This run uses the ASAP7 PDK with modified .lib files. The gates' delay, capacitance and power values were changed, so the results differ from those of the original ASAP7. The other PDK files (.lef, .gds, wire RC) are unchanged.

## config.mk

```make
export PLATFORM = asap7
export DESIGN_NAME = jpeg_block_seq_flat
export DESIGN_NICKNAME = d
export VERILOG_FILES = /design/src/rtl/jpeg_block_seq_pkg.sv /design/src/rtl/jpeg_block_seq_if.sv /design/src/rtl/jpeg_byte_drain.sv /design/src/rtl/jpeg_block_seq.sv /design/src/flat_wrapper.sv
export SDC_FILE = /design/constraint.sdc
export NUM_CORES = 2
export LEC_CHECK = 0
export BUFFER_PORTS_ARGS = -buffer_cell BUFx2_ASAP7_75t_R
export CAP_MARGIN = 15
export CORE_MARGIN = 0.5
export CORE_UTILIZATION = 25
export CORNER = TC
export CTS_BUF_LIST = BUFx16f_ASAP7_75t_R
export CTS_CLUSTER_DIAMETER = 15
export DETAILED_ROUTE_END_ITERATION = 6
export SKIP_LAST_GASP = 1
export SYNTH_ARGS = -nofsm -noshare
export SYNTH_HDL_FRONTEND = slang
export SYNTH_SLANG_ARGS = --single-unit
export TC_NLDM_LIB_FILES = /design/modified/asap7sc7p5t_AO_RVT_TT_nldm_211120.lib /design/modified/asap7sc7p5t_INVBUF_RVT_TT_nldm_220122.lib /design/modified/asap7sc7p5t_OA_RVT_TT_nldm_211120.lib /design/modified/asap7sc7p5t_SIMPLE_RVT_TT_nldm_211120.lib /design/modified/asap7sc7p5t_SEQ_RVT_TT_nldm_220123.lib
```

## constraint.sdc

```tcl
# times in ps, capacitances in fF
create_clock -name clk -period 1185 [get_ports clk]
set_input_delay 237 -clock clk [delete_from_list [all_inputs] [get_ports clk]]
set_output_delay 237 -clock clk [all_outputs]
set_load 5 [all_outputs]
```

## src/rtl/jpeg_block_seq_pkg.sv

```systemverilog
// rtl/jpeg_block_seq_pkg.sv - shared constants and state type for the JPEG block sequencer
package jpeg_block_seq_pkg;
    localparam int SYM_W     = 14;
    localparam int N_SYM     = 64;
    localparam int BYTE_W    = 8;
    localparam int DEC_IN_W  = SYM_W * N_SYM;   // 896-bit decoder input bus
    localparam int DEC_OUT_W = BYTE_W * N_SYM;  // 512-bit decoder result bus
    localparam int IDX_W     = $clog2(N_SYM);

    typedef enum logic [1:0] {
        ST_LOAD   = 2'd0,
        ST_SETTLE = 2'd1,
        ST_DRAIN  = 2'd2
    } state_t;
endpackage

```

## src/rtl/jpeg_block_seq_if.sv

```systemverilog
// rtl/jpeg_block_seq_if.sv - symbol input stream and byte output stream of the block sequencer
interface jpeg_block_seq_if;
    import jpeg_block_seq_pkg::*;

    logic              in_valid;
    logic              in_ready;
    logic [SYM_W-1:0]  in_sym;
    logic              in_last;
    logic              out_valid;
    logic              out_ready;
    logic [BYTE_W-1:0] out_byte;
    logic              out_last;

    modport master (
        output in_valid, in_sym, in_last, out_ready,
        input  in_ready, out_valid, out_byte, out_last
    );

    modport slave (
        input  in_valid, in_sym, in_last, out_ready,
        output in_ready, out_valid, out_byte, out_last
    );
endinterface

```

## src/rtl/jpeg_byte_drain.sv

```systemverilog
// rtl/jpeg_byte_drain.sv - shifts a captured 512-bit result out MSB byte first over valid/ready
module jpeg_byte_drain
    import jpeg_block_seq_pkg::*;
(
    input  logic                 clk,
    input  logic                 rst_n,
    input  logic                 load_i,
    input  logic [DEC_OUT_W-1:0] load_data_i,
    input  logic                 out_ready_i,
    output logic                 out_valid_o,
    output logic [BYTE_W-1:0]    out_byte_o,
    output logic                 out_last_o,
    output logic                 done_o
);
    logic [DEC_OUT_W-1:0] out_buf_q, out_buf_d;
    logic [IDX_W-1:0]     byte_idx_q, byte_idx_d;
    logic                 valid_q, valid_d;
    logic                 last_byte;
    logic                 hs;

    assign last_byte = (byte_idx_q == IDX_W'(N_SYM - 1));
    assign hs        = valid_q && out_ready_i;

    // Load a fresh result, or advance one byte per handshake; a stall leaves everything untouched.
    always_comb begin
        out_buf_d  = out_buf_q;
        byte_idx_d = byte_idx_q;
        valid_d    = valid_q;
        if (load_i) begin
            out_buf_d  = load_data_i;
            byte_idx_d = '0;
            valid_d    = 1'b1;
        end else if (hs) begin
            out_buf_d  = out_buf_q << BYTE_W;
            byte_idx_d = last_byte ? '0 : byte_idx_q + IDX_W'(1);
            if (last_byte) begin
                valid_d = 1'b0;
            end
        end
    end

    // Drain state registers.
    always_ff @(posedge clk or negedge rst_n) begin
        if (!rst_n) begin
            out_buf_q  <= '0;
            byte_idx_q <= '0;
            valid_q    <= 1'b0;
        end else begin
            out_buf_q  <= out_buf_d;
            byte_idx_q <= byte_idx_d;
            valid_q    <= valid_d;
        end
    end

    assign out_valid_o = valid_q;
    assign out_byte_o  = out_buf_q[DEC_OUT_W-1 -: BYTE_W];
    assign out_last_o  = valid_q && last_byte;
    assign done_o      = hs && last_byte;
endmodule

```

## src/rtl/jpeg_block_seq.sv

```systemverilog
// rtl/jpeg_block_seq.sv - assembles 64 symbols, waits out the decoder settle window, drains 64 bytes
module jpeg_block_seq
    import jpeg_block_seq_pkg::*;
#(
    parameter int DEC_LAT = 2,
    parameter int CNT_W   = 16
) (
    input  logic                 clk,
    input  logic                 rst_n,
    jpeg_block_seq_if.slave      bus,
    output logic [DEC_IN_W-1:0]  dec_data_in,
    input  logic [DEC_OUT_W-1:0] dec_data_out,
    output logic                 busy,
    output logic [CNT_W-1:0]     blk_cnt,
    output logic                 err_len
);
    localparam int SC_W = (DEC_LAT > 1) ? $clog2(DEC_LAT) : 1;

    state_t               state_q, state_d;
    logic [IDX_W-1:0]     sym_cnt_q, sym_cnt_d;
    logic [SC_W-1:0]      settle_cnt_q, settle_cnt_d;
    logic [DEC_IN_W-1:0]  sym_buf_q, sym_buf_d;
    logic [CNT_W-1:0]     blk_cnt_q, blk_cnt_d;
    logic                 err_len_q, err_len_d;
    logic                 accept;
    logic                 load;
    logic                 drain_done;

    assign accept = bus.in_valid && (state_q == ST_LOAD);

    // Next-state logic: symbol assembly, settle countdown, capture strobe and block counting.
    always_comb begin
        state_d      = state_q;
        sym_cnt_d    = sym_cnt_q;
        settle_cnt_d = settle_cnt_q;
        sym_buf_d    = sym_buf_q;
        blk_cnt_d    = blk_cnt_q;
        err_len_d    = 1'b0;
        load         = 1'b0;
        case (state_q)
            ST_LOAD: begin
                if (accept) begin
                    sym_buf_d[SYM_W*sym_cnt_q +: SYM_W] = bus.in_sym;
                    if (sym_cnt_q == IDX_W'(N_SYM - 1)) begin
                        // A full block proceeds even without in_last; the mismatch is only flagged.
                        sym_cnt_d = '0;
                        err_len_d = !bus.in_last;
                        state_d   = ST_SETTLE;
                    end else if (bus.in_last) begin
                        // Short block: flag it and start over without decoding.
                        sym_cnt_d = '0;
                        err_len_d = 1'b1;
                    end else begin
                        sym_cnt_d = sym_cnt_q + IDX_W'(1);
                    end
                end
            end
            ST_SETTLE: begin
                if (settle_cnt_q == SC_W'(DEC_LAT - 1)) begin
                    settle_cnt_d = '0;
                    load         = 1'b1;
                    state_d      = ST_DRAIN;
                end else begin
                    settle_cnt_d = settle_cnt_q + SC_W'(1);
                end
            end
            ST_DRAIN: begin
                if (drain_done) begin
                    blk_cnt_d = blk_cnt_q + CNT_W'(1);
                    state_d   = ST_LOAD;
                end
            end
            default: state_d = ST_LOAD;
        endcase
    end

    // Sequencer state registers.
    always_ff @(posedge clk or negedge rst_n) begin
        if (!rst_n) begin
            state_q      <= ST_LOAD;
            sym_cnt_q    <= '0;
            settle_cnt_q <= '0;
            sym_buf_q    <= '0;
            blk_cnt_q    <= '0;
            err_len_q    <= 1'b0;
        end else begin
            state_q      <= state_d;
            sym_cnt_q    <= sym_cnt_d;
            settle_cnt_q <= settle_cnt_d;
            sym_buf_q    <= sym_buf_d;
            blk_cnt_q    <= blk_cnt_d;
            err_len_q    <= err_len_d;
        end
    end

    jpeg_byte_drain u_drain (
        .clk         (clk),
        .rst_n       (rst_n),
        .load_i      (load),
        .load_data_i (dec_data_out),
        .out_ready_i (bus.out_ready),
        .out_valid_o (bus.out_valid),
        .out_byte_o  (bus.out_byte),
        .out_last_o  (bus.out_last),
        .done_o      (drain_done)
    );

    assign bus.in_ready = (state_q == ST_LOAD);
    assign busy         = (state_q != ST_LOAD);
    assign dec_data_in  = sym_buf_q;
    assign blk_cnt      = blk_cnt_q;
    assign err_len      = err_len_q;
endmodule
```

## src/flat_wrapper.sv

```systemverilog
// flat-port wrapper written by rule: the top's interface ports become plain ports
module jpeg_block_seq_flat import jpeg_block_seq_pkg::*;
#(
    parameter int DEC_LAT = 2,
    parameter int CNT_W   = 16
)
  (clk, rst_n, dec_data_in, dec_data_out, busy, blk_cnt, err_len, bus_in_valid, bus_in_sym, bus_in_last, bus_out_ready, bus_in_ready, bus_out_valid, bus_out_byte, bus_out_last);
  jpeg_block_seq_if bus_i ();
  input  logic clk;
  input  logic rst_n;
  output logic [DEC_IN_W-1:0] dec_data_in;
  input  logic [DEC_OUT_W-1:0] dec_data_out;
  output logic busy;
  output logic [CNT_W-1:0] blk_cnt;
  output logic err_len;
  input wire logic [$bits(bus_i.in_valid)-1:0] bus_in_valid;
  input wire logic [$bits(bus_i.in_sym)-1:0] bus_in_sym;
  input wire logic [$bits(bus_i.in_last)-1:0] bus_in_last;
  input wire logic [$bits(bus_i.out_ready)-1:0] bus_out_ready;
  output wire logic [$bits(bus_i.in_ready)-1:0] bus_in_ready;
  output wire logic [$bits(bus_i.out_valid)-1:0] bus_out_valid;
  output wire logic [$bits(bus_i.out_byte)-1:0] bus_out_byte;
  output wire logic [$bits(bus_i.out_last)-1:0] bus_out_last;
  assign bus_i.in_valid = bus_in_valid;
  assign bus_i.in_sym = bus_in_sym;
  assign bus_i.in_last = bus_in_last;
  assign bus_i.out_ready = bus_out_ready;
  assign bus_in_ready = bus_i.in_ready;
  assign bus_out_valid = bus_i.out_valid;
  assign bus_out_byte = bus_i.out_byte;
  assign bus_out_last = bus_i.out_last;
  jpeg_block_seq #(.DEC_LAT(DEC_LAT), .CNT_W(CNT_W)) u_core (.clk(clk), .rst_n(rst_n), .bus(bus_i), .dec_data_in(dec_data_in), .dec_data_out(dec_data_out), .busy(busy), .blk_cnt(blk_cnt), .err_len(err_len));
endmodule
```

## asap7_excerpts/config.mk

```make
# From asap7/config.mk (excerpt)
# A value set with ?= is a default, which the design's own settings replace.
export DONT_USE_CELLS          = *x1p*_ASAP7* *xp*_ASAP7*
export DONT_USE_CELLS          += SDF* ICG*
export MIN_ROUTING_LAYER       ?= M2
export MIN_CLK_ROUTING_LAYER   ?= M4
export MAX_ROUTING_LAYER       ?= M7
```

## asap7_excerpts/tech.lef

```lef
# From asap7/lef/asap7_tech_1x_201209.lef (excerpt)
LAYER M2
  TYPE ROUTING ;
  DIRECTION HORIZONTAL ;
  WIDTH 0.018 ;
  PITCH 0.045 0.036 ;
END M2
LAYER M3
  TYPE ROUTING ;
  DIRECTION VERTICAL ;
  PITCH 0.036 ;
  WIDTH 0.018 ;
END M3
LAYER M4
  TYPE ROUTING ;
  DIRECTION HORIZONTAL ;
  PITCH 0.048 ;
  WIDTH 0.024 ;
END M4
LAYER M5
  TYPE ROUTING ;
  DIRECTION VERTICAL ;
  PITCH 0.048 ;
  WIDTH 0.024 ;
END M5
LAYER M6
  TYPE ROUTING ;
  DIRECTION HORIZONTAL ;
  PITCH 0.064 ;
  WIDTH 0.032 ;
END M6
LAYER M7
  TYPE ROUTING ;
  DIRECTION VERTICAL ;
  PITCH 0.064 ;
  WIDTH 0.032 ;
  TYPE ROUTING ;
  DIRECTION VERTICAL ;
END M7
# From asap7/lef/asap7sc7p5t_28_R_1x_220121a.lef (excerpt)
SITE asap7sc7p5t
  CLASS CORE ;
  SIZE 0.054 BY 0.270 ;
END asap7sc7p5t
```

## asap7_excerpts/setRC.tcl

```tcl
# From asap7/setRC.tcl (excerpt)
# Resistance in kohm and capacitance in fF, per um of wire. Final timing uses extracted values instead.
set_layer_rc -layer M2 -resistance 4.62311E-02 -capacitance 1.84542E-01
set_layer_rc -layer M3 -resistance 3.63251E-02 -capacitance 1.53955E-01
set_layer_rc -layer M4 -resistance 2.03083E-02 -capacitance 1.89434E-01
set_layer_rc -layer M5 -resistance 1.93005E-02 -capacitance 1.71593E-01
set_layer_rc -layer M6 -resistance 1.18619E-02 -capacitance 1.76146E-01
set_layer_rc -layer M7 -resistance 1.25311E-02 -capacitance 1.47030E-01
set_wire_rc -signal -resistance 3.23151E-02 -capacitance 1.73323E-01
set_wire_rc -clock -resistance 5.13971E-02 -capacitance 1.44549E-01
```

## asap7_excerpts/modified/cells.lib

```liberty
/* modified .lib: these are not the original PDK's values */
/* Excerpt of the modified library that the flow read. It holds, for a selection of cell families,
   the type with the most instances after synthesis. It also covers part of the worst setup path
   after layout. Delay tables are given for some arcs of that path, cut to the rows and columns near
   its slews and loads. Of an arc's conditions, only those that set its delay on the path are kept.
   The other tables are samples, cut to their first index points. Units and nominal conditions, the
   same in each file, are given once. Everything else is left out. */
/* /design/modified/asap7sc7p5t_AO_RVT_TT_nldm_211120.lib (modified) */
library (asap7sc7p5t_AO_RVT_TT_nldm_211120) {
  delay_model : table_lookup;
  capacitive_load_unit (1,ff);
  leakage_power_unit : "1pW";
  time_unit : "1ps";
  voltage_unit : "1V";
  nom_voltage : 0.7;
  lu_table_template (delay_template_7x7_x1) {
    variable_1 : input_net_transition;
    variable_2 : total_output_net_capacitance;
  }
  power_lut_template (power_template_7x7_x1) {
    variable_1 : input_transition_time;
    variable_2 : total_output_net_capacitance;
  }
  cell (AO21x1_ASAP7_75t_R) {
    area : 0.08748;
    leakage_power () {
      value : 146.813;
    }
    pin (Y) {
      direction : output;
      function : "(A1 * A2) + (B)";
      internal_power () {
        related_pin : "B";
        when : "(!A1 * !A2)";
        rise_power (power_template_7x7_x1) {
          index_1 ("5, 10");
          index_2 ("0.72, 1.44, 2.88");
          values ( \
            "0.101072, 0.105126, 0.108445", \
            "0.096912, 0.100737, 0.104178" \
          );
        }
      }
    }
    pin (A1) {
      direction : input;
      capacitance : 0.45594;
    }
    pin (A2) {
      direction : input;
      capacitance : 0.467416;
    }
    pin (B) {
      direction : input;
      capacitance : 0.468004;
    }
  }
  cell (AOI221x1_ASAP7_75t_R) {
    area : 0.20412;
    pin (Y) {
      direction : output;
      function : "(!A1 * !B1 * !C) + (!A1 * !B2 * !C) + (!A2 * !B1 * !C) + (!A2 * !B2 * !C)";
      timing () {
        related_pin : "A1";
        timing_sense : negative_unate;
        timing_type : combinational;
        when : "(A2 * !B1 * !B2 * !C)";
        cell_fall (delay_template_7x7_x1) {
          index_1 ("40, 80");
          index_2 ("1.44, 2.88, 5.76");
          values ( \
            "38.2674, 48.3021, 69.1564", \
            "50.9018, 63.8066, 85.5887" \
          );
        }
      }
    }
    pin (A1) {
      direction : input;
      capacitance : 0.723467;
    }
    pin (A2) {
      direction : input;
      capacitance : 0.685079;
    }
    pin (B1) {
      direction : input;
      capacitance : 0.723207;
    }
    pin (B2) {
      direction : input;
      capacitance : 0.689706;
    }
    pin (C) {
      direction : input;
      capacitance : 0.712788;
    }
  }
}
/* /design/modified/asap7sc7p5t_INVBUF_RVT_TT_nldm_220122.lib (modified) */
library (asap7sc7p5t_INVBUF_RVT_TT_nldm_211120) {
  lu_table_template (delay_template_7x7_x1) {
    variable_1 : input_net_transition;
    variable_2 : total_output_net_capacitance;
  }
  power_lut_template (power_template_7x7_x1) {
    variable_1 : input_transition_time;
    variable_2 : total_output_net_capacitance;
  }
  cell (BUFx2_ASAP7_75t_R) {
    area : 0.0729;
    leakage_power () {
      value : 113.234;
    }
    pin (Y) {
      direction : output;
      function : "A";
    }
    pin (A) {
      direction : input;
      capacitance : 0.635792;
    }
  }
  cell (BUFx6f_ASAP7_75t_R) {
    area : 0.1458;
    pin (Y) {
      direction : output;
      function : "A";
      timing () {
        related_pin : "A";
        timing_sense : positive_unate;
        timing_type : combinational;
        cell_rise (delay_template_7x7_x1) {
          index_1 ("80, 160, 320");
          index_2 ("11.52, 23.04, 46.08, 92.16");
          values ( \
            "40.0048, 48.3139, 64.4481, 96.4953", \
            "49.8014, 58.1382, 74.1957, 106.298", \
            "62.5451, 71.1406, 87.1109, 119.077" \
          );
        }
      }
    }
    pin (A) {
      direction : input;
      capacitance : 1.43142;
    }
  }
  cell (INVx1_ASAP7_75t_R) {
    area : 0.04374;
    leakage_power () {
      value : 37.8575;
    }
    pin (Y) {
      direction : output;
      function : "!A";
      timing () {
        related_pin : "A";
        timing_sense : negative_unate;
        timing_type : combinational;
        cell_rise (delay_template_7x7_x1) {
          index_1 ("5, 10");
          index_2 ("0.72, 1.44");
          values ( \
            "8.21951, 11.7111", \
            "10.3522, 13.8229" \
          );
        }
      }
      internal_power () {
        related_pin : "A";
        rise_power (power_template_7x7_x1) {
          index_1 ("5, 10");
          index_2 ("0.72, 1.44");
          values ( \
            "0.119144, 0.122262", \
            "0.113912, 0.116853" \
          );
        }
      }
    }
    pin (A) {
      direction : input;
      capacitance : 0.539337;
    }
  }
}
/* /design/modified/asap7sc7p5t_OA_RVT_TT_nldm_211120.lib (modified) */
library (asap7sc7p5t_OA_RVT_TT_nldm_211120) {
  lu_table_template (delay_template_7x7_x1) {
    variable_1 : input_net_transition;
    variable_2 : total_output_net_capacitance;
  }
  cell (OA211x2_ASAP7_75t_R) {
    area : 0.11664;
    leakage_power () {
      value : 177.46;
    }
    pin (Y) {
      direction : output;
      function : "(A1 * B * C) + (A2 * B * C)";
    }
    pin (A1) {
      direction : input;
      capacitance : 0.605234;
    }
    pin (A2) {
      direction : input;
      capacitance : 0.640966;
    }
    pin (B) {
      direction : input;
      capacitance : 0.488327;
    }
    pin (C) {
      direction : input;
      capacitance : 0.501523;
    }
  }
  cell (OA21x2_ASAP7_75t_R) {
    area : 0.10206;
    pin (Y) {
      direction : output;
      function : "(A1 * B) + (A2 * B)";
      timing () {
        related_pin : "A2";
        timing_sense : positive_unate;
        timing_type : combinational;
        cell_fall (delay_template_7x7_x1) {
          index_1 ("80, 160");
          index_2 ("1.44, 2.88");
          values ( \
            "50.6563, 55.0195", \
            "64.9464, 69.6343" \
          );
        }
      }
    }
    pin (A1) {
      direction : input;
      capacitance : 0.687808;
    }
    pin (A2) {
      direction : input;
      capacitance : 0.725265;
    }
    pin (B) {
      direction : input;
      capacitance : 0.710091;
    }
  }
}
/* /design/modified/asap7sc7p5t_SIMPLE_RVT_TT_nldm_211120.lib (modified) */
library (asap7sc7p5t_SIMPLE_RVT_TT_nldm_211120) {
  lu_table_template (delay_template_7x7_x1) {
    variable_1 : input_net_transition;
    variable_2 : total_output_net_capacitance;
  }
  cell (AND2x2_ASAP7_75t_R) {
    area : 0.08748;
    leakage_power () {
      value : 128.816;
    }
    pin (Y) {
      direction : output;
      function : "(A * B)";
    }
    pin (A) {
      direction : input;
      capacitance : 0.44466;
    }
    pin (B) {
      direction : input;
      capacitance : 0.484216;
    }
  }
  cell (AND4x1_ASAP7_75t_R) {
    area : 0.10206;
    pin (Y) {
      direction : output;
      function : "(A * B * C * D)";
      timing () {
        related_pin : "C";
        timing_sense : positive_unate;
        timing_type : combinational;
        cell_rise (delay_template_7x7_x1) {
          index_1 ("80, 160, 320");
          index_2 ("11.52, 23.04, 46.08");
          values ( \
            "80.7939, 122.713, 206.292", \
            "88.5865, 130.847, 214.532", \
            "99.6719, 141.878, 225.512" \
          );
        }
      }
    }
    pin (A) {
      direction : input;
      capacitance : 0.54705;
    }
    pin (B) {
      direction : input;
      capacitance : 0.508319;
    }
    pin (C) {
      direction : input;
      capacitance : 0.50536;
    }
    pin (D) {
      direction : input;
      capacitance : 0.522357;
    }
  }
  cell (FAx1_ASAP7_75t_R) {
    area : 0.20412;
    leakage_power () {
      value : 157.02;
    }
    pin (CON) {
      direction : output;
      function : "(!A * !B) + (!A * !CI) + (!B * !CI)";
    }
    pin (SN) {
      direction : output;
      function : "(A * B * !CI) + (A * !B * CI) + (!A * B * CI) + (!A * !B * !CI)";
      timing () {
        related_pin : "CON";
        timing_sense : negative_unate;
        timing_type : combinational_rise;
        when : "(!A * !B * CI)";
        cell_rise (delay_template_7x7_x1) {
          index_1 ("80, 160");
          index_2 ("2.88, 5.76");
          values ( \
            "55.1029, 76.7604", \
            "73.7148, 103.276" \
          );
        }
      }
    }
    pin (A) {
      direction : input;
      capacitance : 1.84523;
    }
    pin (B) {
      direction : input;
      capacitance : 2.01668;
    }
    pin (CI) {
      direction : input;
      capacitance : 1.5094;
    }
  }
  cell (NAND2x1_ASAP7_75t_R) {
    area : 0.08748;
    leakage_power () {
      value : 94.8849;
    }
    pin (Y) {
      direction : output;
      function : "(!A) + (!B)";
      timing () {
        related_pin : "B";
        timing_sense : negative_unate;
        timing_type : combinational;
        cell_fall (delay_template_7x7_x1) {
          index_1 ("160, 320");
          index_2 ("5.76, 11.52, 23.04");
          values ( \
            "58.5603, 85.7575, 127.374", \
            "75.1043, 112.944, 168.171" \
          );
        }
      }
    }
    pin (A) {
      direction : input;
      capacitance : 0.881263;
    }
    pin (B) {
      direction : input;
      capacitance : 0.881395;
    }
  }
  cell (NOR2x1_ASAP7_75t_R) {
    area : 0.08748;
    leakage_power () {
      value : 113.247;
    }
    pin (Y) {
      direction : output;
      function : "(!A * !B)";
      timing () {
        related_pin : "A";
        timing_sense : negative_unate;
        timing_type : combinational;
        cell_rise (delay_template_7x7_x1) {
          index_1 ("5, 10, 20");
          index_2 ("0.72, 1.44");
          values ( \
            "9.59102, 12.4904", \
            "11.1448, 14.0671", \
            "13.6119, 16.8636" \
          );
        }
      }
    }
    pin (A) {
      direction : input;
      capacitance : 1.00136;
    }
    pin (B) {
      direction : input;
      capacitance : 1.01718;
    }
  }
  cell (OR5x1_ASAP7_75t_R) {
    area : 0.11664;
    leakage_power () {
      value : 47.6297;
    }
    pin (Y) {
      direction : output;
      function : "(A) + (B) + (C) + (D) + (E)";
      timing () {
        related_pin : "A";
        timing_sense : positive_unate;
        timing_type : combinational;
        cell_rise (delay_template_7x7_x1) {
          index_1 ("5, 10");
          index_2 ("0.72, 1.44");
          values ( \
            "18.1954, 21.7558", \
            "20.1002, 23.6324" \
          );
        }
      }
    }
    pin (A) {
      direction : input;
      capacitance : 0.485661;
    }
    pin (B) {
      direction : input;
      capacitance : 0.441487;
    }
    pin (C) {
      direction : input;
      capacitance : 0.439926;
    }
    pin (D) {
      direction : input;
      capacitance : 0.440518;
    }
    pin (E) {
      direction : input;
      capacitance : 0.475587;
    }
  }
  cell (TIEHIx1_ASAP7_75t_R) {
    area : 0.04374;
    leakage_power () {
      value : 1.15742;
    }
    pin (H) {
      direction : output;
      function : "1";
    }
  }
  cell (XNOR2x2_ASAP7_75t_R) {
    area : 0.16038;
    leakage_power () {
      value : 283.844;
    }
    pin (Y) {
      direction : output;
      function : "(A * B) + (!A * !B)";
      timing () {
        related_pin : "A";
        timing_sense : positive_unate;
        timing_type : combinational;
        when : "B";
        cell_rise (delay_template_7x7_x1) {
          index_1 ("5, 10, 20");
          index_2 ("1.44, 2.88");
          values ( \
            "17.6518, 20.6308", \
            "18.5825, 21.5612", \
            "20.3947, 23.3635" \
          );
        }
      }
    }
    pin (A) {
      direction : input;
      capacitance : 1.00183;
    }
    pin (B) {
      direction : input;
      capacitance : 0.968558;
    }
  }
}
/* /design/modified/asap7sc7p5t_SEQ_RVT_TT_nldm_220123.lib (modified) */
library (asap7sc7p5t_SEQ_RVT_TT_nldm_220123) {
  lu_table_template (delay_template_7x7) {
    variable_1 : input_net_transition;
    variable_2 : total_output_net_capacitance;
  }
  power_lut_template (passive_power_template_7x1) {
    variable_1 : input_transition_time;
  }
  cell (DFFASRHQNx1_ASAP7_75t_R) {
    area : 0.37908;
    leakage_power () {
      value : 253.928;
    }
    pin (QN) {
      direction : output;
      function : "IQN";
      timing () {
        related_pin : "CLK";
        timing_sense : non_unate;
        timing_type : rising_edge;
        cell_rise (delay_template_7x7) {
          index_1 ("5, 10, 20");
          index_2 ("11.52, 23.04, 46.08");
          values ( \
            "111.658, 161.342, 259.672", \
            "113.526, 163.21, 261.523", \
            "117.176, 166.69, 265.333" \
          );
        }
      }
    }
    pin (CLK) {
      direction : input;
      capacitance : 0.453641;
      internal_power () {
        when : "(!D * !RESETN * !SETN * !QN)";
        rise_power (passive_power_template_7x1) {
          index_1 ("5, 10, 20");
          values ( \
            "0.19759, 0.19544, 0.191829" \
          );
        }
      }
    }
    pin (D) {
      direction : input;
      capacitance : 0.550445;
    }
    pin (RESETN) {
      direction : input;
      capacitance : 0.724994;
    }
    pin (SETN) {
      direction : input;
      capacitance : 1.05786;
    }
    ff (IQN,IQNN) {
      clear : "!SETN";
      clocked_on : "CLK";
      next_state : "!D";
      preset : "!RESETN";
    }
  }
}
```

(results with the modified .lib)
; The excerpt's cells in the synthesized netlist
[synth_cell_usage]
columns = cell, n, area_um2
row1 = AO21x1, 1653, 144.604
row2 = INVx1, 1451, 63.467
row3 = DFFASRHQNx1, 1441, 546.254
row4 = BUFx2, 576, 41.990
row5 = OA211x2, 532, 62.052
row6 = OA21x2, 339, 34.598
row7 = NAND2x1, 291, 25.457
row8 = AND2x2, 263, 23.007
row9 = NOR2x1, 222, 19.421
row10 = AND4x1, 115, 11.737
row11 = OR5x1, 62, 7.232
row12 = XNOR2x2, 25, 4.010
row13 = AOI221x1, 5, 1.021
row14 = BUFx6f, 4, 0.583
row15 = FAx1, 3, 0.612
row16 = TIEHIx1, 1, 0.044
row17 = other types (28), 651, 70.261
row18 = total, 7634, 1056.350

; Cell delays on the worst setup path of the routed design
; Loads are pin plus wire capacitance. Wire resistance can move a delay away from a plain table lookup.
[layout_path_start]
kind = reg-to-reg
launch_clock_arrival_ps = 127.7
[layout_arcs]
columns = cell, arc, edge_in_out, wire_delay_in_ps, input_slew_ps, fanout, load_fF, cell_delay_ps
row1 = DFFASRHQNx1, CLK -> QN, rise -> rise, 0.0, 19.6, 22, 20.92, 155.1
row2 = FAx1, CI -> CON, rise -> fall, 3.0, 218.3, 6, 5.85, 114.8
row3 = FAx1, CON -> SN, fall -> rise, 0.0, 141.7, 6, 4.86, 88.3
row4 = AO21x1, B -> Y, rise -> rise, 0.2, 190.1, 9, 6.87, 76.0
row5 = AO21x1, A1 -> Y, rise -> rise, 1.0, 83.1, 8, 6.58, 63.8
row6 = AOI221x1, A1 -> Y, rise -> fall, 0.8, 78.5, 6, 5.10, 79.5
row7 = NAND2x1, A -> Y, fall -> rise, 0.9, 105.5, 18, 15.81, 109.1
row8 = BUFx6f, A -> Y, rise -> rise, 2.6, 170.8, 40, 33.36, 57.6
row9 = AND4x1, C -> Y, rise -> rise, 22.5, 92.7, 19, 20.21, 105.4
row10 = NAND2x1, B -> Y, rise -> fall, 17.9, 191.4, 8, 7.56, 70.2
row11 = OA21x2, A2 -> Y, fall -> fall, 1.6, 94.8, 1, 0.65, 50.9
[layout_path_end]
t_arrival_ps = 1148.9
required_time_ps = 1296.4
slack_ps = 147.5

(results with the modified .lib)
==> impl_metrics.json <==
{
  "route.detailed.vias_per_inst": 7.958,
  "routed_wire_length_mm": 40.55,
  "synth-adder-area-share_pct": 0.07039,
  "clock_latency_ps": 129,
  "cell_area_after_synthesis_sq_mm": 0.001056,
  "cts.path.max_buffers": 4,
  "numPlacedInstances": 10690,
  "critPathBufInv": 1,
  "synth-seq-cells": 1441,
  "ctsHtreeMaxLevel": 3,
  "largest_net_degree_at_the_start_of_global_routing": 171,
  "synth.avg_cell_area_sq_um": 0.1384,
  "post_cts.resized_instances": 0,
  "cts-hold-fix-buffers": 0,
  "leakagePower_nw": 1038,
  "crit_path_max_fanout": 40,
  "power_density_mw_per_mm2": 2016,
  "most_area_consuming_cells_after_synthesis": "DFFASRHQNx1_ASAP7_75t_R (52%), AO21x1_ASAP7_75t_R (14%), INVx1_ASAP7_75t_R (6.0%), OA211x2_ASAP7_75t_R (5.9%), BUFx2_ASAP7_75t_R (4.0%)",
  "detail_route.first_pass.iterations": 5,
  "synth-xor-area-share_pct": 0.4403,
  "core_area_sq_mm": 0.004210,
  "timing.hold.worst.class": "reg2reg",
  "globalRouteOverflowTotal": 0,
  "place_ws_ps": 198.6,
  "vias_in_the_first_global_route": 70440,
  "synth_compound_area_share_pct": 25.20,
  "ys_warn_count": 1,
  "finalCritPeriodShare_pct": 87.56,
  "delay_contributed_by_the_slowest_stage_of_the_critical_path_ps": 203,
  "synth.top_cell.area_share_pct": 51.71,
  "power.share.sequential_pct": 32.0,
  "synth_cell_count_leaders": "AO21x1_ASAP7_75t_R (1,653), INVx1_ASAP7_75t_R (1,451), DFFASRHQNx1_ASAP7_75t_R (1,441)",
  "maxSlewHeadroom_pct": 2.789,
  "die-width_microns": 66.00,
  "synthDominantAreaCellType": "DFFASRHQNx1_ASAP7_75t_R",
  "post_drt_wl_per_cell_microns": 3.738,
  "ir_drop_uv": 2072,
  "detailedRoute.firstIterationViolations": 2678,
  "port-buffer-count": 1455,
  "insertedDiodeCount": 0,
  "die_h_microns": 66.00,
  "path_clk_slew_ps": 20,
  "slowest_stage": "FAx1_ASAP7_75t_R",
  "syn2layout_area_growth_pct": 18.12,
  "critical_path_required_ps": 1296,
  "post-cts-setup-buffer-count": 0,
  "signal_arrival_time_at_the_worst_endpoint_ps": 1149,
  "initial_utilization_pct": 25.09,
  "postSynth.asyncResetShare_pct": 100.0,
  "p_sw_share_pct": 44.96,
  "post-synth-top-count-cell": "AO21x1_ASAP7_75t_R",
  "rows": 240,
  "rsz0062_at_grt": "false",
  "drc_violations": 0,
  "worst_setup_path_start_kind": "flip-flop",
  "ys_dominant_reg_cell": "DFFASRHQNx1_ASAP7_75t_R",
  "worstPathCellList": "FAx1 > AO21x1 > AO21x1 > AOI221x1 > NAND2x1 > BUFx6f > AND4x1 > NAND2x1 > OA21x2",
  "nNetsFinal": 10600,
  "power.share.combinational_pct": 26.9,
  "crit_type": "reg2reg",
  "crit_family": "simple AND/OR/NAND/NOR gates",
  "cp-end-kind": "flip-flop",
  "tritoncts_num_sinks": 1441,
  "instances_no_fill": 10850,
  "intPower_mw": 1.384,
  "portion_of_the_post_synthesis_area_used_by_sequential_elements_pct": 51.71,
  "cts_tree": "built",
  "ctsRootBufferMaster": "BUFx16f_ASAP7_75t_R",
  "floorplan.die_area_sq_mm": 0.004356,
  "via_count": 86320,
  "number_of_failing_hold_endpoints_at_the_final_stage": 0,
  "skew_ps": 18.93,
  "pwr-share-clk_pct": 41.1,
  "cts_buffers": 85,
  "grtUsageTotal_pct": 10.62,
  "fmaxAchievable_ghz": 0.9638,
  "cap_viol_max_count": 0,
  "simple_gate_area_share_of_the_yosys_netlist_pct": 12.08,
  "slew_violations": 0,
  "hpwl_mm": 30.02,
  "timing_worst_slew_pin_value_ps": 311.1,
  "io_pins": 1456,
  "setup_viol": 0,
  "tns_ps": 0,
  "largest_family_of_logic_cells_by_synthesized_area": "compound AO/OA/AOI/OAI gates",
  "synth_cell_types": 44,
  "switching_power_mw": 1.131,
  "final_antenna_net_count": 0,
  "grt_first_pass_wirelength_mm": 53.81,
  "drive_gt1_share_pct": 28.68,
  "place.gp.congestion": 0.6077,
  "synth_cells": 7634,
  "final.setup.worst_slack_ps": 147.5,
  "status": "finished clean",
  "final_period_minus_worst_setup_slack_ps": 1038
}
[kinds of logic after synthesis]
group	Yosys count
compound gates	2708
buf+inv	2087
flops	1441
simple gates	1364
xor+xnor	29
fa+ha+maj	4
other cells	1
[cell type report]
cell class	count	area (sq um)
multi-input cells	4105	399.1
tie cells	1441	63.03
clock buffers	89	28.55
flip-flops and latches	1441	546.3
clock inverters	60	9.535
well taps	722	21.05
fillers	19350	2962
repair buffers	1535	116.5
inverters	1454	63.70
[layer usage]
layer | global-route usage (%) | vias to the layer above | routed length [microns]
M3 | 20.63 | 7906 | 18700
M1 | - | 28600 | -
M5 | 3.233 | 33 | 2068
M7 | 0 | - | 0
M6 | 0 | 0 | 14
M4 | 5.692 | 1007 | 6693
M2 | 22.83 | 48770 | 13080
[metrics by stage]
stage / total power [mW] / util (%) / hold WS (ps) / cell area [sq um]
floorplan: 1.271 / - / 60.76 / 1119
global placement: 1.494 / 28.70 / 62.59 / 1208
detailed placement: 1.495 / 28.70 / 63.10 / 1208
CTS: 2.514 / 29.60 / 62.97 / 1246
global route: 2.586 / 29.64 / 64.61 / 1248
finish: 2.516 / 29.64 / 62.29 / 1248
[layout by cell type (no fill, tap or decap), types with 230 or more instances in the layout]
cell type,synthesis,routed
OA21x2_ASAP7_75t_R,339,339
DFFASRHQNx1_ASAP7_75t_R,1441,1441
INVx1_ASAP7_75t_R,1451,1458
TIEHIx1_ASAP7_75t_R,1,1441
NAND2x1_ASAP7_75t_R,291,291
AND3x1_ASAP7_75t_R,230,230
OA211x2_ASAP7_75t_R,532,532
AO21x1_ASAP7_75t_R,1653,1653
AND2x2_ASAP7_75t_R,263,263
BUFx2_ASAP7_75t_R,576,1453
[sequential cells by signal, indices dropped and copies added (netlist names)]
register / flops
u_core.err_len: 1
u_core.state_q: 2
u_core.dec_data_in: 896
u_core.u_drain.byte_idx_q: 6
u_core.sym_cnt_q: 6
u_core.blk_cnt: 16
u_core.u_drain.out_buf_q: 512
u_core.u_drain.out_valid_o: 1
u_core.settle_cnt_q: 1
[power groups by stage]
| stage | sequential (mW) | combinational [mW] | clock, mW |
|---|---|---|---|
| 6_report | 0.806 | 0.677 | 1.03 |
| 3_3_place_gp | 0.825 | 0.669 | 0 |
| 2_1_floorplan | 0.818 | 0.453 | 0 |
| 4_1_cts | 0.806 | 0.672 | 1.04 |
| 3_5_place_dp | 0.825 | 0.671 | 0 |
| 5_1_grt | 0.808 | 0.700 | 1.08 |
[final timing paths]
path                                                     start                                   to  slack, ps  cells after the start
max                            u_core.sym_cnt_q[3]$_DFFE_PN0P_  u_core.dec_data_in[232]$_DFFE_PN0P_        147                      9
min                        u_core.dec_data_in[355]$_DFFE_PN0P_  u_core.dec_data_in[355]$_DFFE_PN0P_         62                      1
max reg2reg                    u_core.sym_cnt_q[3]$_DFFE_PN0P_  u_core.dec_data_in[232]$_DFFE_PN0P_        147                      9
min reg2reg                u_core.dec_data_in[355]$_DFFE_PN0P_  u_core.dec_data_in[355]$_DFFE_PN0P_         62                      1
max in group asynchronous                                rst_n   u_core.dec_data_in[56]$_DFFE_PN0P_        756                      3
min in group asynchronous                                rst_n   u_core.dec_data_in[92]$_DFFE_PN0P_        118                      1
(Power assumes the default switching activity.)
